### config.mk
export PLATFORM = asap7
export DESIGN_NAME = leb128_stream_window
export DESIGN_NICKNAME = d
export VERILOG_FILES = /design/src/rtl/leb128_pkg.sv /design/src/rtl/leb128_term_find.sv /design/src/rtl/leb128_stream_window.sv
export SDC_FILE = /design/constraint.sdc
export NUM_CORES = 1
export LEC_CHECK = 0
export BUFFER_PORTS_ARGS = -buffer_cell BUFx2_ASAP7_75t_R
export CORE_ASPECT_RATIO = 1.75
export CORE_MARGIN = 1
export CORE_UTILIZATION = 42
export CORNER = BC
export DETAILED_ROUTE_END_ITERATION = 10
export HOLD_SLACK_MARGIN = 10.0
export MAX_ROUTING_LAYER = M5
export SYNTH_ARGS = -nofsm -noshare
export SYNTH_HDL_FRONTEND = slang
export SYNTH_HIERARCHICAL = 1
export SYNTH_MINIMUM_KEEP_SIZE = 0
export SYNTH_SLANG_ARGS = --single-unit
### constraint.sdc
# times in ps, capacitances in fF
create_clock -name clk -period 640 [get_ports clk]
set_input_delay 64 -clock clk [delete_from_list [all_inputs] [get_ports clk]]
set_output_delay 64 -clock clk [all_outputs]
set_load 1 [all_outputs]
### src/rtl/leb128_pkg.sv
// ---------------------------------------------------------------------------
// leb128_pkg
// Shared constants and types for the LEB128 byte-stream front end and the
// signed/unsigned 32-bit unpackers that sit downstream of it.
//   LEB_MAX_BYTES : longest legal encoding of a 32-bit value, in bytes
//   LEB_CONT_BIT  : bit position of the continuation flag in each byte
//   LEB_LEN_W     : width of an encoding-length field (holds 0..5)
// ---------------------------------------------------------------------------
package leb128_pkg;

    localparam int LEB_MAX_BYTES = 5;
    localparam int LEB_CONT_BIT  = 7;
    localparam int LEB_LEN_W     = 3;

    typedef logic [LEB_LEN_W-1:0]     leb_len_t;
    typedef logic [LEB_MAX_BYTES-1:0] leb_cont_t;

endpackage

### src/rtl/leb128_term_find.sv
// ---------------------------------------------------------------------------
// leb128_term_find
// Combinational priority encoder that locates the first terminating byte
// (continuation bit clear) among the bytes currently available.
// Ports:
//   cont_i   : continuation bits of window bytes 0..4 (bit 0 = oldest byte)
//   avail_i  : number of valid window bytes, 0..5
//   found_o  : a terminator exists within the available bytes
//   len_o    : terminator index + 1, or 5 on an overlong encoding, else 0
//   err_o    : five bytes available and all of them carry the continuation bit
// ---------------------------------------------------------------------------
module leb128_term_find
    import leb128_pkg::*;
(
    input  leb_cont_t cont_i,
    input  leb_len_t  avail_i,
    output logic      found_o,
    output leb_len_t  len_o,
    output logic      err_o
);

    // Lowest available index with a clear continuation bit wins. Bytes past
    // avail_i are ignored even if their bit reads as zero, because the window
    // pads missing bytes with 0x00 and those must not look like terminators.
    // When nothing is found, len_o/err_o report the overlong case only once a
    // full five bytes are present; otherwise everything stays at zero.
    always_comb begin
        found_o = 1'b0;
        err_o   = 1'b0;
        len_o   = '0;
        if (avail_i >= 3'd1 && !cont_i[0]) begin
            found_o = 1'b1;
            len_o   = 3'd1;
        end else if (avail_i >= 3'd2 && !cont_i[1]) begin
            found_o = 1'b1;
            len_o   = 3'd2;
        end else if (avail_i >= 3'd3 && !cont_i[2]) begin
            found_o = 1'b1;
            len_o   = 3'd3;
        end else if (avail_i >= 3'd4 && !cont_i[3]) begin
            found_o = 1'b1;
            len_o   = 3'd4;
        end else if (avail_i >= 3'd5 && !cont_i[4]) begin
            found_o = 1'b1;
            len_o   = 3'd5;
        end else if (avail_i >= 3'd5) begin
            err_o   = 1'b1;
            len_o   = 3'd5;
        end
    end

endmodule

### src/rtl/leb128_stream_window.sv
// ---------------------------------------------------------------------------
// leb128_stream_window
// Buffers an LEB128 byte stream and presents a 5-byte window (w0 = oldest)
// plus the length of the first complete encoding in it.
// Ports:
//   clk, rst_n          : clock and asynchronous active-low reset
//   flush               : synchronous clear, overrides push and pop
//   s_data/s_valid/s_ready : incoming byte stream
//   w0..w4              : window bytes, 0x00 beyond the buffered count
//   w_len/w_err/w_valid : first-encoding length, overlong flag, window valid
//   w_ready             : consumer retires w_len bytes when w_valid is high
// ---------------------------------------------------------------------------
module leb128_stream_window
    import leb128_pkg::*;
#(
    parameter int DEPTH = 8
) (
    input  logic       clk,
    input  logic       rst_n,
    input  logic       flush,
    input  logic [7:0] s_data,
    input  logic       s_valid,
    output logic       s_ready,
    output logic [7:0] w0,
    output logic [7:0] w1,
    output logic [7:0] w2,
    output logic [7:0] w3,
    output logic [7:0] w4,
    output logic [2:0] w_len,
    output logic       w_err,
    output logic       w_valid,
    input  logic       w_ready
);

    localparam int CW = $clog2(DEPTH + 1);
    localparam int DW = DEPTH * 8;

    typedef logic [DEPTH-1:0][7:0] buf_t;

    buf_t          buf_q, buf_d;
    logic [CW-1:0] count_q, count_d;

    leb_cont_t     contBits;
    leb_len_t      availBytes;
    logic          termFound;
    leb_len_t      termLen;
    logic          termErr;

    logic          pushFire;
    logic          popFire;
    logic [CW-1:0] popLen;
    logic [CW-1:0] writeIdx;
    buf_t          bufShifted;
    buf_t          writeMask;
    buf_t          writeByte;

    // Window bytes come straight from the registered buffer, masked to zero
    // past the current occupancy so stale entries never leak downstream.
    assign w0 = (count_q > CW'(0)) ? buf_q[0] : 8'h00;
    assign w1 = (count_q > CW'(1)) ? buf_q[1] : 8'h00;
    assign w2 = (count_q > CW'(2)) ? buf_q[2] : 8'h00;
    assign w3 = (count_q > CW'(3)) ? buf_q[3] : 8'h00;
    assign w4 = (count_q > CW'(4)) ? buf_q[4] : 8'h00;

    assign contBits   = {w4[LEB_CONT_BIT], w3[LEB_CONT_BIT], w2[LEB_CONT_BIT],
                         w1[LEB_CONT_BIT], w0[LEB_CONT_BIT]};
    assign availBytes = (count_q >= CW'(LEB_MAX_BYTES)) ? leb_len_t'(LEB_MAX_BYTES)
                                                        : count_q[LEB_LEN_W-1:0];

    leb128_term_find u_term_find (
        .cont_i  (contBits),
        .avail_i (availBytes),
        .found_o (termFound),
        .len_o   (termLen),
        .err_o   (termErr)
    );

    assign w_valid = termFound | termErr;
    assign w_len   = termLen;
    assign w_err   = termErr;

    // s_ready looks only at occupancy; a pop in the same cycle does not free
    // a slot early, which keeps w_ready off the s_ready timing path.
    assign s_ready  = (count_q < CW'(DEPTH));
    assign pushFire = s_valid & s_ready;
    assign popFire  = w_valid & w_ready;
    assign popLen   = popFire ? CW'(w_len) : '0;
    assign writeIdx = count_q - popLen;

    // Retiring bytes is a right shift of the packed buffer by whole bytes.
    // The incoming byte is then merged at the post-shift tail using a byte
    // mask, so whatever the shift pulled into that slot is overwritten.
    assign bufShifted = buf_q >> {popLen, 3'b000};
    assign writeMask  = DW'(8'hFF) << {writeIdx, 3'b000};
    assign writeByte  = DW'(s_data) << {writeIdx, 3'b000};

    // Next-state for buffer and count. Flush only zeroes the count; the
    // buffer contents are left alone since the window masks them anyway.
    always_comb begin
        buf_d   = buf_q;
        count_d = count_q;
        if (flush) begin
            count_d = '0;
        end else begin
            buf_d = bufShifted;
            if (pushFire) begin
                buf_d = (bufShifted & ~writeMask) | writeByte;
            end
            count_d = count_q - popLen + CW'(pushFire);
        end
    end

    // State registers; reset empties the buffer immediately, without a clock.
    always_ff @(posedge clk or negedge rst_n) begin
        if (!rst_n) begin
            buf_q   <= '0;
            count_q <= '0;
        end else begin
            buf_q   <= buf_d;
            count_q <= count_d;
        end
    end

endmodule

### asap7_excerpts/config.mk
# From asap7/config.mk (excerpt)
# The design's config.mk overrides what is set with ?=.
export DONT_USE_CELLS          = *x1p*_ASAP7* *xp*_ASAP7*
export DONT_USE_CELLS          += SDF* ICG*
export IO_PLACER_H             ?= M4
export IO_PLACER_V             ?= M5
export PLACE_DENSITY ?= 0.60
export MIN_ROUTING_LAYER       ?= M2
export MIN_CLK_ROUTING_LAYER   ?= M4
export MAX_ROUTING_LAYER       ?= M7
### asap7_excerpts/tech.lef
# From asap7/lef/asap7_tech_1x_201209.lef (excerpt)
LAYER M1
  TYPE ROUTING ;
  DIRECTION VERTICAL ;
  PITCH 0.036 ;
  WIDTH 0.018 ;
END M1
LAYER M2
  TYPE ROUTING ;
  DIRECTION HORIZONTAL ;
  WIDTH 0.018 ;
  PITCH 0.045 0.036 ;
END M2
LAYER M3
  TYPE ROUTING ;
  DIRECTION VERTICAL ;
  PITCH 0.036 ;
  WIDTH 0.018 ;
END M3
LAYER M4
  TYPE ROUTING ;
  DIRECTION HORIZONTAL ;
  PITCH 0.048 ;
  WIDTH 0.024 ;
END M4
LAYER M5
  TYPE ROUTING ;
  DIRECTION VERTICAL ;
  PITCH 0.048 ;
  WIDTH 0.024 ;
END M5
LAYER M6
  TYPE ROUTING ;
  DIRECTION HORIZONTAL ;
  PITCH 0.064 ;
  WIDTH 0.032 ;
END M6
LAYER M7
  TYPE ROUTING ;
  DIRECTION VERTICAL ;
  PITCH 0.064 ;
  WIDTH 0.032 ;
  TYPE ROUTING ;
  DIRECTION VERTICAL ;
END M7
# From asap7/lef/asap7sc7p5t_28_R_1x_220121a.lef (excerpt)
SITE asap7sc7p5t
  CLASS CORE ;
  SIZE 0.054 BY 0.270 ;
END asap7sc7p5t
### asap7_excerpts/setRC.tcl
# From asap7/setRC.tcl (excerpt)
# kohm/um and fF/um, for estimates until the routed wires are extracted.
set_layer_rc -layer M2 -resistance 4.62311E-02 -capacitance 1.84542E-01
set_layer_rc -layer M3 -resistance 3.63251E-02 -capacitance 1.53955E-01
set_layer_rc -layer M4 -resistance 2.03083E-02 -capacitance 1.89434E-01
set_layer_rc -layer M5 -resistance 1.93005E-02 -capacitance 1.71593E-01
set_layer_rc -layer M6 -resistance 1.18619E-02 -capacitance 1.76146E-01
set_layer_rc -layer M7 -resistance 1.25311E-02 -capacitance 1.47030E-01
set_wire_rc -signal -resistance 3.23151E-02 -capacitance 1.73323E-01
set_wire_rc -clock -resistance 5.13971E-02 -capacitance 1.44549E-01
### asap7_excerpts/cells.lib
/* An excerpt, not the whole library; the values are those that the flow read. It holds, for a
   selection of cell families, the type with the most instances after synthesis (run 1). Some cells
   of the worst setup path after synthesis (run 1) are included. Delay tables are given for some
   arcs of that path. Units and nominal conditions, the same in each file, are given once.
   Everything else is left out. */
/* asap7/lib/NLDM/asap7sc7p5t_AO_RVT_FF_nldm_211120.lib.gz */
library (asap7sc7p5t_AO_RVT_FF_nldm_211120) {
  delay_model : table_lookup;
  capacitive_load_unit (1,ff);
  leakage_power_unit : "1pW";
  time_unit : "1ps";
  voltage_unit : "1V";
  input_threshold_pct_fall : 50;
  input_threshold_pct_rise : 50;
  nom_temperature : 0;
  nom_voltage : 0.77;
  output_threshold_pct_fall : 50;
  output_threshold_pct_rise : 50;
  slew_lower_threshold_pct_fall : 10;
  slew_lower_threshold_pct_rise : 10;
  slew_upper_threshold_pct_fall : 90;
  slew_upper_threshold_pct_rise : 90;
  operating_conditions (PVT_0P77V_0C) {
    process : 1;
    temperature : 0;
    voltage : 0.77;
  }
  cell (AO32x1_ASAP7_75t_R) {
    area : 0.11664;
    leakage_power () {
      value : 81.0493;
    }
    pin (Y) {
      direction : output;
      function : "(A1 * A2 * A3) + (B1 * B2)";
    }
    pin (A1) {
      direction : input;
      capacitance : 0.555933;
    }
    pin (A2) {
      direction : input;
      capacitance : 0.469737;
    }
    pin (A3) {
      direction : input;
      capacitance : 0.517448;
    }
    pin (B1) {
      direction : input;
      capacitance : 0.485909;
    }
    pin (B2) {
      direction : input;
      capacitance : 0.443089;
    }
  }
}
/* asap7/lib/NLDM/asap7sc7p5t_INVBUF_RVT_FF_nldm_220122.lib.gz */
library (asap7sc7p5t_INVBUF_RVT_FF_nldm_211120) {
  lu_table_template (delay_template_7x7_x1) {
    variable_1 : input_net_transition;
    variable_2 : total_output_net_capacitance;
  }
  cell (BUFx2_ASAP7_75t_R) {
    area : 0.0729;
    leakage_power () {
      value : 86.9786;
    }
    pin (Y) {
      direction : output;
      function : "A";
      timing () {
        related_pin : "A";
        timing_sense : positive_unate;
        timing_type : combinational;
        cell_fall (delay_template_7x7_x1) {
          index_1 ("5, 10, 20, 40, 80, 160, 320");
          index_2 ("1.44, 2.88, 5.76, 11.52, 23.04, 46.08, 92.16");
          values ( \
            "13.3951, 15.6055, 19.421, 26.363, 39.8217, 66.6058, 120.096", \
            "15.033, 17.2451, 21.0313, 27.9712, 41.4448, 68.2199, 121.71", \
            "18.1586, 20.3794, 24.1683, 31.066, 44.5322, 71.325, 124.821", \
            "22.9131, 25.2633, 29.1814, 36.1697, 49.6531, 76.4239, 129.922", \
            "29.5341, 32.0679, 36.0939, 43.2757, 56.7233, 83.4518, 136.725", \
            "38.7051, 41.5085, 45.8997, 53.2235, 66.7106, 93.3994, 146.873", \
            "51.8613, 55.0698, 59.9474, 67.7138, 81.4166, 108.192, 161.789" \
          );
        }
      }
    }
    pin (A) {
      direction : input;
      capacitance : 0.577042;
    }
  }
  cell (INVx1_ASAP7_75t_R) {
    area : 0.04374;
    leakage_power () {
      value : 32.6162;
    }
    pin (Y) {
      direction : output;
      function : "!A";
    }
    pin (A) {
      direction : input;
      capacitance : 0.683716;
    }
  }
}
/* asap7/lib/NLDM/asap7sc7p5t_SIMPLE_RVT_FF_nldm_211120.lib.gz */
library (asap7sc7p5t_SIMPLE_RVT_FF_nldm_250407) {
  lu_table_template (delay_template_7x7) {
    variable_1 : input_net_transition;
    variable_2 : total_output_net_capacitance;
  }
  cell (AND2x2_ASAP7_75t_R) {
    area : 0.08748;
    pin (Y) {
      direction : output;
      function : "(A * B)";
      timing () {
        related_pin : "B";
        timing_sense : positive_unate;
        timing_type : combinational;
        cell_fall (delay_template_7x7) {
          index_1 ("5, 10, 20, 40, 80, 160, 320");
          index_2 ("1.44, 2.88, 5.76, 11.52, 23.04, 46.08, 92.16");
          values ( \
            "13.9294, 16.1726, 19.993, 26.9498, 40.448, 67.2566, 120.767", \
            "15.5715, 17.8149, 21.6388, 28.6146, 42.1023, 68.8939, 122.448", \
            "18.7696, 20.9977, 24.8384, 31.8057, 45.2973, 72.1149, 125.675", \
            "23.5796, 25.9486, 29.8863, 36.932, 50.426, 77.243, 130.764", \
            "30.38, 32.9329, 37.0757, 44.2087, 57.7727, 84.57, 138.107", \
            "40.1348, 43.0062, 47.404, 54.7516, 68.3536, 95.1079, 148.678", \
            "54.5025, 57.6843, 62.6229, 70.5026, 84.3015, 110.899, 164.382" \
          );
        }
      }
    }
    pin (A) {
      direction : input;
      capacitance : 0.565527;
    }
    pin (B) {
      direction : input;
      capacitance : 0.577011;
    }
  }
}
/* asap7/lib/NLDM/asap7sc7p5t_SEQ_RVT_FF_nldm_220123.lib */
library (asap7sc7p5t_SEQ_RVT_FF_nldm_220123) {
  cell (DFFASRHQNx1_ASAP7_75t_R) {
    area : 0.37908;
    leakage_power () {
      value : 190.671;
    }
    pin (QN) {
      direction : output;
      function : "IQN";
    }
    pin (CLK) {
      direction : input;
      capacitance : 0.503152;
    }
    pin (D) {
      direction : input;
      capacitance : 0.623429;
    }
    pin (RESETN) {
      direction : input;
      capacitance : 0.802909;
    }
    pin (SETN) {
      direction : input;
      capacitance : 1.16446;
    }
    ff (IQN,IQNN) {
      clear : "!SETN";
      clocked_on : "CLK";
      next_state : "!D";
      preset : "!RESETN";
    }
  }
}
Yosys cells after proc, flatten, opt, wreduce, memory -nomap -nowiden
Index checks and enable logic that the tools add are counted.
{"block": "totals", "inputBits": 13, "reg_bits": 68, "elab_cells": 68, "out_inout_bits": 46}
{"block": "op_classes", "reduce_logical": 10, "order_cmp": 12, "n_bitwise": 6, "shifts": 3, "muxes": 26, "add_sub_neg": 2}
{"op": "bitwise AND 64 bit", "n": 1}
{"op": "two-way mux 64 bit", "n": 1}
{"op": "NOT 64 bit", "n": 1}
{"op": "OR 64 bit", "n": 1}
{"op": "<< shifter 8 x 7 -> 64 bit", "n": 1}
{"op": "<< shifter 8 x 7 -> 64 bit (first input constant)", "n": 1}
{"op": "right shift 64 x 6 -> 64 bit", "n": 1}
{"op": "two-way mux 8 bit", "n": 5}
{"op": "two-way mux 3 bit", "n": 8}
{"op": "two-way mux 1 bit", "n": 11}
{"op": "> comparator 4 x 1 -> 1 bit (second input constant)", "n": 2}
{"op": "> comparator 4 x 2 -> 1 bit (second input constant)", "n": 2}
{"op": "greater-or-equal comparator 3 x 2 -> 1 bit (second input constant)", "n": 2}
{"op": "greater-or-equal comparator 3 bit (second input constant)", "n": 2}
{"op": "logical AND 1 bit", "n": 5}
{"op": "logical NOT 1 bit", "n": 5}
{"op": "adder 4 x 1 -> 4 bit", "n": 1}
{"op": "greater-or-equal comparator 4 x 3 -> 1 bit (second input constant)", "n": 1}
{"op": "> comparator 4 x 3 -> 1 bit (second input constant)", "n": 1}
{"op": "< comparator 4 bit (second input constant)", "n": 1}
{"op": "two-way mux 4 bit", "n": 1}
{"op": "subtractor 4 x 3 -> 4 bit", "n": 1}
{"op": "greater-or-equal comparator 3 x 1 -> 1 bit (second input constant)", "n": 1}
{"op": "bitwise AND 1 bit", "n": 2}
{"op": "OR 1 bit", "n": 1}

Logic depth before layout (Yosys ltp)
Gate-level depths: netlist (run 1).
{"block": "logic_depth", "depth_word": 18, "mapped_depth": 21, "mapped_depth_nobuf": 15}

Modules after synthesis
Netlist (run 1), hierarchy kept.
{"module": "leb128_stream_window", "cells_per_inst": 675, "seq_area_each_um2": 25.777, "area_each_um2": 87.786, "instances": 1}
{"module": "leb128_term_find", "cells_per_inst": 24, "seq_area_each_um2": 0.000, "area_each_um2": 2.172, "instances": 1}

Worst setup path before layout (run 1)
Ideal clock, no wire load.
{"block": "synth_path", "kind": "register to register", "from": "register count_q[3]", "to": "register buf_q[47] in the netlist's numbering", "setup_ps": 5.7, "arrival_ps": 499.7, "path_stages_with_launch": 19, "required_time_ps": 634.3, "synth_period_minus_slack_ps": 505.3, "slack_ps": 134.7, "path_buffers": 5, "cell_sequence": "DFFASRHQNx1 > BUFx2 > AND3x1 > BUFx2 > AND2x2 > NOR2x1 > AND3x1 > AND5x1 > OA211x2 > BUFx2 > BUFx2 > BUFx2 > NAND2x1 > FAx1 > XNOR2x2 > XOR2x2 > AND4x1 > AOI211x1 > AO21x1"}
{"block": "synth_between", "elab_cells_between_ends": 57, "classes_between": "add/sub: 1; order compare: 12; shift: 3; mux: 25; bitwise: 6; reduce/logical: 10"}
{"item": "start, declared", "line": "leb128_stream_window.sv:41", "source": "logic [CW-1:0] count_q, count_d;"}
{"item": "start signal, assigned", "line": "leb128_stream_window.sv:120", "source": "count_q <= count_d;"}
{"item": "> comparator 4 x 1 -> 1 bit (*)", "line": "leb128_stream_window.sv:59", "source": "assign w0 = (count_q > CW'(0)) ? buf_q[0] : 8'h00;"}
{"item": "two-way mux 8 bit (*)", "line": "leb128_stream_window.sv:59"}
{"item": "via w0[7]", "line": "leb128_stream_window.sv:24", "source": "output logic [7:0] w0,"}
{"item": "logical NOT 1 bit (*)", "line": "leb128_term_find.sv:31", "source": "if (avail_i >= 3'd1 && !cont_i[0]) begin"}
{"item": "logical AND 1 bit (*)", "line": "leb128_term_find.sv:31"}
{"item": "two-way mux 1 bit (*)", "line": "leb128_term_find.sv:31"}
{"item": "via w_err", "line": "leb128_stream_window.sv:30", "source": "output logic w_err,"}
{"item": "OR 1 bit (*)", "line": "leb128_stream_window.sv:78", "source": "assign w_valid = termFound | termErr;"}
{"item": "bitwise AND 1 bit (*)", "line": "leb128_stream_window.sv:86", "source": "assign popFire = w_valid & w_ready;"}
{"item": "two-way mux 3 bit (*)", "line": "leb128_stream_window.sv:87", "source": "assign popLen = popFire ? CW'(w_len) : '0;"}
{"item": "subtractor 4 x 3 -> 4 bit", "line": "leb128_stream_window.sv:88", "source": "assign writeIdx = count_q - popLen;"}
{"item": "<< shifter 8 x 7 -> 64 bit", "line": "leb128_stream_window.sv:94", "source": "assign writeMask = DW'(8'hFF) << {writeIdx, 3'b000};"}
{"item": "NOT 64 bit", "line": "leb128_stream_window.sv:107", "source": "buf_d = (bufShifted & ~writeMask) | writeByte;"}
{"item": "bitwise AND 64 bit", "line": "leb128_stream_window.sv:107"}
{"item": "OR 64 bit", "line": "leb128_stream_window.sv:107"}
{"item": "two-way mux 64 bit (*)", "line": "leb128_stream_window.sv:106", "source": "if (pushFire) begin"}
{"item": "end signal, assigned", "line": "leb128_stream_window.sv:119", "source": "buf_q <= buf_d;"}
{"item": "end, declared", "line": "leb128_stream_window.sv:40", "source": "buf_t buf_q, buf_d;"}
Mark *: on every way through the listed nets, which the timed path passes. The rest lies on a longest branch.
A chain may end at the register's enable or synchronous reset.

Worst setup path in the final report (run 1)
{"block": "layout_path", "from": "register count_q[3]", "to": "register buf_q[57] in the netlist's numbering"}
{"block": "layout_between", "elab_chain_len": 18, "elab_cells_between_ends": 57, "classes_between": "add/sub: 1; order compare: 12; shift: 3; mux: 25; bitwise: 6; reduce/logical: 10"}
{"item": "greater-or-equal comparator 4 x 3 -> 1 bit / > comparator 4 x 3 -> 1 bit (equally long branches)", "line": "leb128_stream_window.sv:67, leb128_stream_window.sv:63"}
{"item": "two-way mux 3 bit / two-way mux 8 bit (equally long branches)", "line": "leb128_stream_window.sv:67, leb128_stream_window.sv:63"}
{"item": "greater-or-equal comparator 3 bit / logical NOT 1 bit (equally long branches)", "line": "leb128_term_find.sv:43, leb128_term_find.sv:46"}
{"item": "two-way mux 1 bit / logical AND 1 bit (equally long branches)", "line": "leb128_term_find.sv:46, leb128_term_find.sv:43"}
{"item": "two-way mux 1 bit", "line": "leb128_term_find.sv:43", "source": "end else if (avail_i >= 3'd5 && !cont_i[4]) begin"}
{"item": "two-way mux 1 bit", "line": "leb128_term_find.sv:40", "source": "end else if (avail_i >= 3'd4 && !cont_i[3]) begin"}
{"item": "two-way mux 1 bit", "line": "leb128_term_find.sv:37", "source": "end else if (avail_i >= 3'd3 && !cont_i[2]) begin"}
{"item": "two-way mux 1 bit", "line": "leb128_term_find.sv:34", "source": "end else if (avail_i >= 3'd2 && !cont_i[1]) begin"}
{"item": "(+2 left out)"}
{"item": "bitwise AND 1 bit", "line": "leb128_stream_window.sv:86"}
{"item": "two-way mux 3 bit", "line": "leb128_stream_window.sv:87"}
{"item": "subtractor 4 x 3 -> 4 bit", "line": "leb128_stream_window.sv:88"}
{"item": "<< shifter 8 x 7 -> 64 bit", "line": "leb128_stream_window.sv:94"}
{"item": "NOT 64 bit", "line": "leb128_stream_window.sv:107"}
{"item": "bitwise AND 64 bit", "line": "leb128_stream_window.sv:107"}
{"item": "OR 64 bit", "line": "leb128_stream_window.sv:107"}
{"item": "two-way mux 64 bit (*)", "line": "leb128_stream_window.sv:106"}
Mark *: on every way between the ends. The rest lies on a longest branch, timed or not.

Use of the excerpt's cells after synthesis (run 1)
{"cell_type": "INVx1", "n": 77, "total_area_um2": 3.368}
{"cell_type": "DFFASRHQNx1", "n": 68, "total_area_um2": 25.777}
{"cell_type": "BUFx2", "n": 56, "total_area_um2": 4.082}
{"cell_type": "AO32x1", "n": 53, "total_area_um2": 6.182}
{"cell_type": "AND2x2", "n": 45, "total_area_um2": 3.937}
{"cell_type": "types not in the excerpt (28)", "n": 400, "total_area_um2": 46.612}
{"cell_type": "all cells", "n": 699, "total_area_um2": 89.959}

Worst setup path after synthesis (run 1), arc by arc
Ideal clock, no wire load.
{"block": "synth_launch", "kind": "register to register", "launch_clk_at_ps": 0.0}
{"cell_type": "DFFASRHQNx1", "pins": "CLK to QN", "edges": "rise to fall", "input_slew_ps": 0.0, "output_load_fF": 1.58, "cell_delay_ps": 39.5}
{"cell_type": "BUFx2", "pins": "A to Y", "edges": "fall to fall", "input_slew_ps": 19.8, "output_load_fF": 4.88, "cell_delay_ps": 22.9}
{"cell_type": "AND3x1", "pins": "A to Y", "edges": "fall to fall", "input_slew_ps": 15.4, "output_load_fF": 0.58, "cell_delay_ps": 12.8}
{"cell_type": "BUFx2", "pins": "A to Y", "edges": "fall to fall", "input_slew_ps": 6.3, "output_load_fF": 9.39, "cell_delay_ps": 24.2}
{"cell_type": "AND2x2", "pins": "B to Y", "edges": "fall to fall", "input_slew_ps": 26.0, "output_load_fF": 8.82, "cell_delay_ps": 30.1}
{"cell_type": "NOR2x1", "pins": "B to Y", "edges": "fall to rise", "input_slew_ps": 25.1, "output_load_fF": 3.40, "cell_delay_ps": 19.0}
{"cell_type": "AND3x1", "pins": "A to Y", "edges": "rise to rise", "input_slew_ps": 26.4, "output_load_fF": 1.68, "cell_delay_ps": 24.3}
{"cell_type": "AND5x1", "pins": "E to Y", "edges": "rise to rise", "input_slew_ps": 15.0, "output_load_fF": 5.01, "cell_delay_ps": 42.3}
{"cell_type": "OA211x2", "pins": "A2 to Y", "edges": "rise to rise", "input_slew_ps": 36.7, "output_load_fF": 2.17, "cell_delay_ps": 27.9}
{"cell_type": "BUFx2", "pins": "A to Y", "edges": "rise to rise", "input_slew_ps": 12.8, "output_load_fF": 6.20, "cell_delay_ps": 22.1}
{"cell_type": "BUFx2", "pins": "A to Y", "edges": "rise to rise", "input_slew_ps": 21.3, "output_load_fF": 5.73, "cell_delay_ps": 23.7}
{"cell_type": "BUFx2", "pins": "A to Y", "edges": "rise to rise", "input_slew_ps": 20.1, "output_load_fF": 7.17, "cell_delay_ps": 25.4}
{"cell_type": "NAND2x1", "pins": "B to Y", "edges": "rise to fall", "input_slew_ps": 24.3, "output_load_fF": 1.65, "cell_delay_ps": 11.1}
{"cell_type": "FAx1", "pins": "CI to CON", "edges": "fall to rise", "input_slew_ps": 14.5, "output_load_fF": 1.08, "cell_delay_ps": 18.2}
{"cell_type": "XNOR2x2", "pins": "A to Y", "edges": "rise to fall", "input_slew_ps": 29.8, "output_load_fF": 1.99, "cell_delay_ps": 30.8}
{"cell_type": "XOR2x2", "pins": "B to Y", "edges": "fall to rise", "input_slew_ps": 10.4, "output_load_fF": 1.84, "cell_delay_ps": 26.2}
{"cell_type": "AND4x1", "pins": "B to Y", "edges": "rise to rise", "input_slew_ps": 10.2, "output_load_fF": 5.07, "cell_delay_ps": 35.4}
{"cell_type": "AOI211x1", "pins": "A2 to Y", "edges": "rise to fall", "input_slew_ps": 36.2, "output_load_fF": 5.05, "cell_delay_ps": 38.6}
{"cell_type": "AO21x1", "pins": "A1 to Y", "edges": "fall to fall", "input_slew_ps": 57.4, "output_load_fF": 0.62, "cell_delay_ps": 25.1}
{"block": "synth_capture", "arrival_ps": 499.7, "required_time_ps": 634.3, "slack_ps": 134.7}

==> impl_metrics.yaml, run 1 <==
power_and_ir_drop:
  p_leak_nw: 49.4
  powerDensity_mw_per_mm2: 16300
  p_total_mw: 1.62
  peakVddDrop_mv: 5.09
cells_and_area:
  n_fill_cell: 1195
  num_antenna_cells: 0
  syn_to_final_growth_pct: 10.2
  drive_gt1_share_pct: 34.9
  nets: 794
place:
  gp_congestion: 0.706
  io_buffers: 58
  hpwl_um: 2030
sta:
  max_freq_ghz: 1.82
  tightestPinTransition_ps: 292
  finClkSkew_ps: 4.62
  timing_hold_violations_final: 0
  fin_setup_tns_ps: 0
  finalSetupViolations: 0
  min_period_ps: 549
  slew_headroom_pct: 8.79
  period_share_pct: 85.8
  drv_slew: 0
  rsz0062_at_grt: "no"
detailed_routing:
  wl_m2_um: 851
  drt-initial-drc-count: 250
  ant_nets: 0
  drc_errors: 0
  routed-wl-m4_um: 247
  drtPass1Iterations: 4
  wl_per_cell_um: 2.93
  num_vias: 7506
  wl_m3_um: 1520
  post_drt_via_cell_ratio: 8.10
  wl_um: 2720
synth:
  ys_seq_elements: 68
  syn_avg_cell_area_um2: 0.129
  synth_comb_area_leader: "compound AO/OA/AOI/OAI gates"
  yosysTopAreaCell: "DFFASRHQNx1"
  syn_inst: 699
  synth_ff_type: "DFFASRHQNx1"
  synth-async-reset-ratio_pct: 100
  synth_cell_types: 33
  synth_warnings: 33
  ys_top_cells_by_area: "DFFASRHQNx1 29%, AO32x1 6.9%, AO221x1 6.2%"
  yosysMostFrequentCell: "INVx1"
  netlist.area_leader.share_pct: 28.7
  synth_compound_area_share_pct: 40.6
  synthAdderAreaFrac_pct: 0.227
  yosys.area_share.simple_pct: 19.9
  synthTopCellsByCount: "77 x INVx1, 68 x DFFASRHQNx1, 56 x BUFx2, 53 x AO32x1, 46 x NOR2x1"
  ys_seq_area_share_pct: 28.7
  synth_area_um2: 90.0
  synth_xor_area_share_pct: 1.60
worst_setup_path:
  cp.arrival_ps: 593
  path_max_fanout: 20
  critical_path_required_ps: 684
  start_kind: "flop"
  cp-end-kind: "flop"
  criticalPathCategory: "flop to flop"
floorplan:
  die_area_um2: 279
  io_pins: 59
  row_count: 71
  start_util_pct: 42.6
  die_w_um: 13.1
  coreArea_um2: 211
  die_h_um: 21.4
clock_network:
  cts-root-buf: "BUFx4"
  cts_tree: "built"
  postCtsHoldBufs: 0
  cts.sinks: 68
  numCtsBuffers: 9
  postCtsSetupBuffers: 0
  clockBufferDepth: 2
  cts-resized-gates: 0
  clk_latency_ps: 50
  cts.clk_slew.worst_paths_ps: 17
  h-tree-depth: 3
global_route:
  grt-ovfl-total: 0
  grt_pass1_vias: 6761
  grt_max_degree: 81
  grt_use_total_pct: 15.3
  grt_pass1_wl_um: 4010
worst_hold_path:
  min_path_type: "input pin to asynchronous set/reset pin"
flow_run:
  maxCapViolations: 0
run_status:
  status: "completed"
## cell families after synthesis
kind of cell               after synthesis
and+or+nand+nor                        202
xor gates and xnor gates                 9
AOI/OAI and AO/OA                      280
buffers and inverters                  138
adders and majority gates                1
DFF                                     68
other                                    1
## registers in the layout (all words and copies together), names as in the netlist
name and cells:
count_q 4, buf_q 64
## critical path: stages (launching register included)
cell and delay, ps:
DFFASRHQNx1 61, AND3x1 54, AND2x2 39, NOR2x1 23, OA211x2 55, OA211x2 65
INVx1 24, FAx1 65, INVx1 24, AND4x1 50, AOI211x1 46, AO21x1 28
## power by group
part | internal (mW) | switching (mW)
registers | 0.253 | 0.0771
logic | 0.559 | 0.595
clock network | 0.0754 | 0.0618
## final cells by class
type	instances	area, µm²	share of cell area, %
Clock buffer	14	1.87	1.88
Multi-Input combinational cell	492	56.1	56.6
Tap cell	142	4.14	4.18
Sequential cell	68	25.8	26.0
Timing Repair Buffer	64	4.81	4.85
Clock inverter	2	0.146	0.147
Inverter	77	3.37	3.40
Tie cell	68	2.97	3.00
## path summary, 6_finish.rpt
| kind | to | slack [ps] | from | depth (start not counted) |
|---|---|---|---|---|
| min reg2reg | buf_q[56] | 57 | buf_q[56] | 2 |
| min in group clk | buf_q[50] | 52 | s_data[2] | 3 |
| max | buf_q[57] | 91 | count_q[3] | 11 |
| max in group asynchronous | buf_q[13] | 522 | rst_n | 1 |
| min | count_q[0] | 41 | rst_n | 1 |
| max reg2reg | buf_q[57] | 91 | count_q[3] | 11 |
## routing by layer
| layer | global-route usage, % | vias to the layer above | part of all wire (%) |
|---|---|---|---|
| M7 | - | - | 0 |
| M6 | - | 0 | 0 |
| M5 | 3.55 | 0 | 3.6 |
| M4 | 2.16 | 82 | 9.1 |
| M3 | 26.8 | 538 | 56 |
| M2 | 24.2 | 4209 | 31 |
| M1 | - | 2677 | - |
## placed cells by master, fill, tap and decap left out, types with 3 or more instances in the layout
cell type    Yosys  routed
AO32x1          53      53
OA211x2         34      34
BUFx2           56      59
AOI21x1         24      24
OR2x2           36      36
TIEHIx1          1      68
AND4x1           6       6
BUFx4            0       9
AO22x1           4       4
OA21x2          28      28
OA222x2          8       8
AOI211x1        18      18
AO31x2          18      18
OA22x2          14      14
BUFx12           0       3
OAI21x1          9       9
XNOR2x2          7       7
AO221x1         38      38
AO21x1          31      31
NOR2x1          46      46
AND2x2          45      45
AND3x1          27      27
NAND2x1         35      35
BUFx3            2       5
DFFASRHQNx1     68      68
INVx1           77      77
## per-stage QoR
stage | util (%) | worst slack (ps) | hold slack, ps | cells | instance area [µm²]
6_report | 47.0 | 91.1 | 41.4 | 927 | 99.2
5_1_grt | 47.0 | 68.9 | 51.6 | 927 | 99.2
4_1_cts | 47.0 | 92.8 | 52.8 | 927 | 99.2
3_5_place_dp | 46.0 | 97.1 | 56.5 | 911 | 97.1
3_3_place_gp | 46.0 | 111 | 56.4 | 911 | 97.1
2_1_floorplan | - | 135 | 47.1 | 766 | 92.9
Power figures use the tool's default switching activity.
==> run 2, diff against run 1 <==
--- a/config.mk
+++ b/config.mk
@@ -5,6 +5,7 @@
 export SDC_FILE = /design/constraint.sdc
 export NUM_CORES = 1
 export LEC_CHECK = 0
+export ABC_AREA = 1
 export BUFFER_PORTS_ARGS = -buffer_cell BUFx2_ASAP7_75t_R
 export CORE_ASPECT_RATIO = 1.75
 export CORE_MARGIN = 1
==> run 2 against run 1 <==
Hold slack got worse by 15 ps. Fmax down 3.5%. Synthesized cell count up 37%. Critical path type unchanged.
==> impl_metrics.yaml, run 2 <==
clock_network:
  postCtsSetupBuffers: 0
  cts.sinks: 68
  clk_latency_ps: 44
  cts_tree: "built"
  cts-resized-gates: 0
  cts.clk_slew.worst_paths_ps: 12
  cts-root-buf: "BUFx8"
  numCtsBuffers: 9
  postCtsHoldBufs: 0
  h-tree-depth: 3
  clockBufferDepth: 2
global_route:
  grt_use_total_pct: 15.5
  grt-ovfl-total: 0
  grt_pass1_vias: 8215
  grt_pass1_wl_um: 4920
  grt_max_degree: 96
floorplan:
  io_pins: 59
  die_area_um2: 344
  coreArea_um2: 268
  start_util_pct: 42.5
  die_w_um: 14.4
  row_count: 80
  die_h_um: 23.8
detailed_routing:
  wl_um: 3320
  post_drt_via_cell_ratio: 7.51
  num_vias: 8972
  drtPass1Iterations: 4
  wl_m3_um: 1890
  routed-wl-m4_um: 196
  wl_m2_um: 1130
  drc_errors: 0
  drt-initial-drc-count: 92
  wl_per_cell_um: 2.78
  ant_nets: 0
  highest_layer: "M5"
worst_setup_path:
  reg2reg_from: "count_q[2]"
  slowest_delay_ps: 74
  r2r_slack_ps: 71
  cp.arrival_ps: 606
  r2r_cells: 18
  start_kind: "flop"
  worstPathCellList: "AND2x2 -> AO21x1 -> OAI21x1 -> OAI21x1 -> NOR2x1 -> INVx1 -> NOR3x1 -> OAI21x1 -> BUFx3 -> NOR2x2 -> INVx2 -> FAx1 -> INVx1 -> OAI21x1 -> NAND2x1 -> NOR3x2 -> NAND2x1 -> AOI21x1"
  crit_path_top_delay_cell: "NOR3x2"
  cp-end-kind: "flop"
  worstReg2RegEnd: "buf_q[3]"
  path_max_fanout: 32
  path_common_cell: "OAI21x1"
  critical_path_required_ps: 678
  criticalPathCategory: "flop to flop"
sta:
  drv_slew: 0
  timing_hold_violations_final: 0
  period_share_pct: 88.8
  fin_hold_ws_ps: 26.8
  max_freq_ghz: 1.76
  tightestPinTransition_ps: 291
  finClkSkew_ps: 2.81
  rsz0062_at_grt: "no"
  finalSetupViolations: 0
  min_period_ps: 569
  fin_setup_tns_ps: 0
  slew_headroom_pct: 9.13
synth:
  synth_ff_type: "DFFASRHQNx1"
  synth-async-reset-ratio_pct: 100
  synth_compound_area_share_pct: 39.2
  synth_area_um2: 114
  syn_avg_cell_area_um2: 0.119
  synth_cell_types: 30
  yosysTopAreaCell: "DFFASRHQNx1"
  ys_seq_elements: 68
  synth_xor_area_share_pct: 0.435
  synth_warnings: 33
  ys_top_cells_by_area: "DFFASRHQNx1 23%, AOI21x1 17%, OAI21x1 15%"
  synth_comb_area_leader: "compound AO/OA/AOI/OAI gates"
  yosysMostFrequentCell: "AOI21x1"
  syn_inst: 958
  yosys.area_share.simple_pct: 28.8
  ys_seq_area_share_pct: 22.6
  synthTopCellsByCount: "164 x AOI21x1, 143 x OAI21x1, 88 x NAND2x1, 86 x AND2x2, 73 x NOR2x1"
  synthAdderAreaFrac_pct: 0.179
  netlist.area_leader.share_pct: 22.6
cells_and_area:
  largest_register: "buf_q"
  syn_to_final_growth_pct: 8.22
  reg_top3: "buf_q x64, count_q x4"
  nets: 1043
  num_antenna_cells: 0
  final_cell_mix: "164 x AOI21x1, 143 x OAI21x1, 88 x NAND2x1"
  largest_reg_flops: 64
  final_util_pct: 45.9
  layout_commonest_cell: "AOI21x1"
  drive_gt1_share_pct: 20.3
run_status:
  status: "completed"
worst_hold_path:
  min_path_type: "input pin to asynchronous set/reset pin"
place:
  io_buffers: 58
  hpwl_um: 2370
  gp_congestion: 0.669
flow_run:
  maxCapViolations: 0
run 2: cell type report:
class / count / area (µm²)
Fill cell: 1558 / 145
Multi-Input combinational cell: 734 / 78.2
Sequential cell: 68 / 25.8
Timing Repair Buffer: 74 / 5.82
Tap cell: 160 / 4.67
Inverter: 74 / 3.32
Tie cell: 68 / 2.97
Clock buffer: 12 / 2.16
Clock inverter: 4 / 0.365
run 2: stage by stage:
stage	cells	worst slack, ps	cell area (µm²)
after floorplan	1025	131	117
after global placement	1178	84.4	121
after detailed placement	1178	76.3	121
after CTS	1194	73.2	123
after global routing	1194	50.3	123
final	1194	71.5	123
run 2: worst max-delay path by stage:
stage          startpoint          to  slack [ps]  cells after the start
2_1_floorplan  count_q[3]  count_q[2]         131                     22
3_3_place_gp   count_q[2]    buf_q[7]          84                     18
3_5_place_dp   count_q[2]    buf_q[7]          76                     18
4_1_cts        count_q[2]    buf_q[7]          73                     18
5_1_grt        count_q[2]    buf_q[4]          50                     18
6_report       count_q[2]    buf_q[3]          71                     18
run 2: layer usage:
| metal | vias to the layer above | GRT usage (%) |
|---|---|---|
| M1 | 3315 | - |
| M2 | 5169 | 23.7 |
| M3 | 434 | 28.3 |
| M4 | 54 | 1.92 |
| M5 | 0 | 3.19 |
| M6 | 0 | - |
| M7 | - | - |
run 2: critical path: cells and delay by family (launching register included):
family	cells	cell delay, ps
buf+inv	4	79
flops	1	61
fa+ha+maj	1	27
compound gates	6	153
simple gates	7	223
run 2: cell families after synthesis:
kind of cell,count (synthesis)
AND/OR/NAND/NOR,350
XOR/XNOR,3
other,1
flip-flops,68
buffers and inverters,155
adder cells (fa/ha/maj),1
AO/OA/AOI/OAI,380
Power of run 2 is not shown: default switching activity piles up to over one toggle a cycle in this logic, so the estimate is an artifact.
==> run 3, diff against run 2 <==
--- a/config.mk
+++ b/config.mk
@@ -13,9 +13,9 @@
 export CORNER = BC
 export DETAILED_ROUTE_END_ITERATION = 10
 export HOLD_SLACK_MARGIN = 10.0
-export MAX_ROUTING_LAYER = M5
 export SYNTH_ARGS = -nofsm -noshare
 export SYNTH_HDL_FRONTEND = slang
 export SYNTH_HIERARCHICAL = 1
 export SYNTH_MINIMUM_KEEP_SIZE = 0
 export SYNTH_SLANG_ARGS = --single-unit
+export TNS_END_PERCENT = 1
==> run 3 against run 2 <==
The flow now finishes with violations (max-slew violations). Sequential share of layout area barely moved. Non-clock buffer count fell by 1. Critical path type unchanged. Fmax decreased by 1.1%. Worst setup slack got worse by 6.1 ps. Critical path depth fell by 1. Routed wire length fell by 1.3%. Via count increased by 0.23%. Core utilization is essentially flat. Count of clock-buffer cells in the layout grew 1. First-iteration DRC count increased by 57%. Clock skew shrank 0.36 ps. Die area did not move.
==> impl_metrics.yaml, run 3 (same netlist as run 2, synthesis figures left out) <==
sta:
  max_freq_ghz: 1.74
  layout_setup_ws_ps: 65.4
  tightestPinTransition_ps: 345
  min_period_ps: 575
  finClkSkew_ps: 2.45
  fin_setup_tns_ps: 0
  drv_slew: 28
  slew_headroom_pct: -7.78
  rsz0062_at_grt: "no"
  period_share_pct: 89.8
  timing_hold_violations_final: 0
  finalSetupViolations: 0
cells_and_area:
  largest_register: "buf_q"
  num_antenna_cells: 0
  reg_top3: "buf_q x64, count_q x4"
  nets: 1042
  final_util_pct: 45.9
  largest_reg_flops: 64
  layout_commonest_cell: "AOI21x1"
  n_fill_cell: 1504
  syn_to_final_growth_pct: 8.23
  final_cell_mix: "164 x AOI21x1, 143 x OAI21x1, 88 x NAND2x1"
  drive_gt1_share_pct: 20.2
worst_setup_path:
  critical_path_required_ps: 677
  path_max_fanout: 32
  r2r_cells: 17
  cp-end-kind: "flop"
  start_kind: "flop"
  criticalPathCategory: "flop to flop"
  cp.arrival_ps: 611
floorplan:
  die_h_um: 23.8
  coreArea_um2: 268
  io_pins: 59
  start_util_pct: 42.5
  die_w_um: 14.4
  row_count: 80
  die_area_um2: 344
place:
  place_ws_ps: 77.2
  gp_congestion: 0.591
  hpwl_um: 2340
  io_buffers: 58
global_route:
  grt_pass1_vias: 8011
  grt-ovfl-total: 0
  grt_pass1_wl_um: 4840
  grt_use_total_pct: 11.7
  grt_max_degree: 133
clock_network:
  clockBufferDepth: 2
  cts-resized-gates: 0
  clk_latency_ps: 43
  numCtsBuffers: 9
  cts.sinks: 68
  h-tree-depth: 3
  cts.clk_slew.worst_paths_ps: 12
  postCtsHoldBufs: 0
  cts_tree: "built"
  cts-root-buf: "BUFx8"
  postCtsSetupBuffers: 0
detailed_routing:
  post_drt_via_cell_ratio: 7.54
  ant_nets: 0
  drt-initial-drc-count: 144
  drc_errors: 0
  wl_um: 3280
  wl_per_cell_um: 2.75
  drtPass1Iterations: 3
  num_vias: 8993
run_status:
  status: "complete, but fails checks"
  violations: "max-slew violations"
worst_hold_path:
  min_path_type: "input pin to asynchronous set/reset pin"
flow_run:
  maxCapViolations: 0
## run 3: worst max-delay path: stages (launching register included)
cell and delay (ps):
DFFASRHQNx1 63, AND2x2 37, AO21x1 49, OAI21x1 30, OAI21x1 23, NOR2x1 15
INVx1 11, NOR3x1 15, OAI21x1 36, NOR2x2 38, INVx2 17, FAx1 30
INVx1 23, OAI21x1 12, NAND2x1 31, NOR3x2 73, NAND2x1 36, AOI21x1 12
## run 3: final timing paths
path | from | endpoint | slack, ps
max | count_q[3] | buf_q[7] | 65
min | rst_n | buf_q[4] | 28
max reg2reg | count_q[3] | buf_q[7] | 65
min reg2reg | buf_q[47] | buf_q[47] | 49
max in group asynchronous | rst_n | buf_q[63] | 518
min in group clk | buf_q[47] | buf_q[47] | 49
## run 3: through the flow
step,cell area [µm²],std cells,hold WS [ps]
floorplan,117,1025,47.1
global placement,121,1177,48.4
detailed placement,121,1177,48.6
CTS,123,1192,27.9
global route,123,1192,26.2
finish,123,1192,28.0
## run 3: per-layer routing
metal  share of wire [%]  track usage [%]  routed length (µm)
M2                    33             23.6                1100
M3                    57             27.7                1870
M4                   7.0             2.18                 230
M5                   2.6             2.84                  84
M6                     0                0                   0
M7                     0                0                   0
## run 3: cell type report
type	instances	area, µm²	share of cell area (%)
clock inverter	2	0.175	0.142
sequential	68	25.8	20.9
multi-input combinational	734	78.2	63.4
inverter	74	3.32	2.70
tap	160	4.67	3.79
tie	68	2.97	2.41
timing repair buffer	73	5.79	4.70
clock buffer	13	2.39	1.94
Power of run 3 is left out for the same reason.
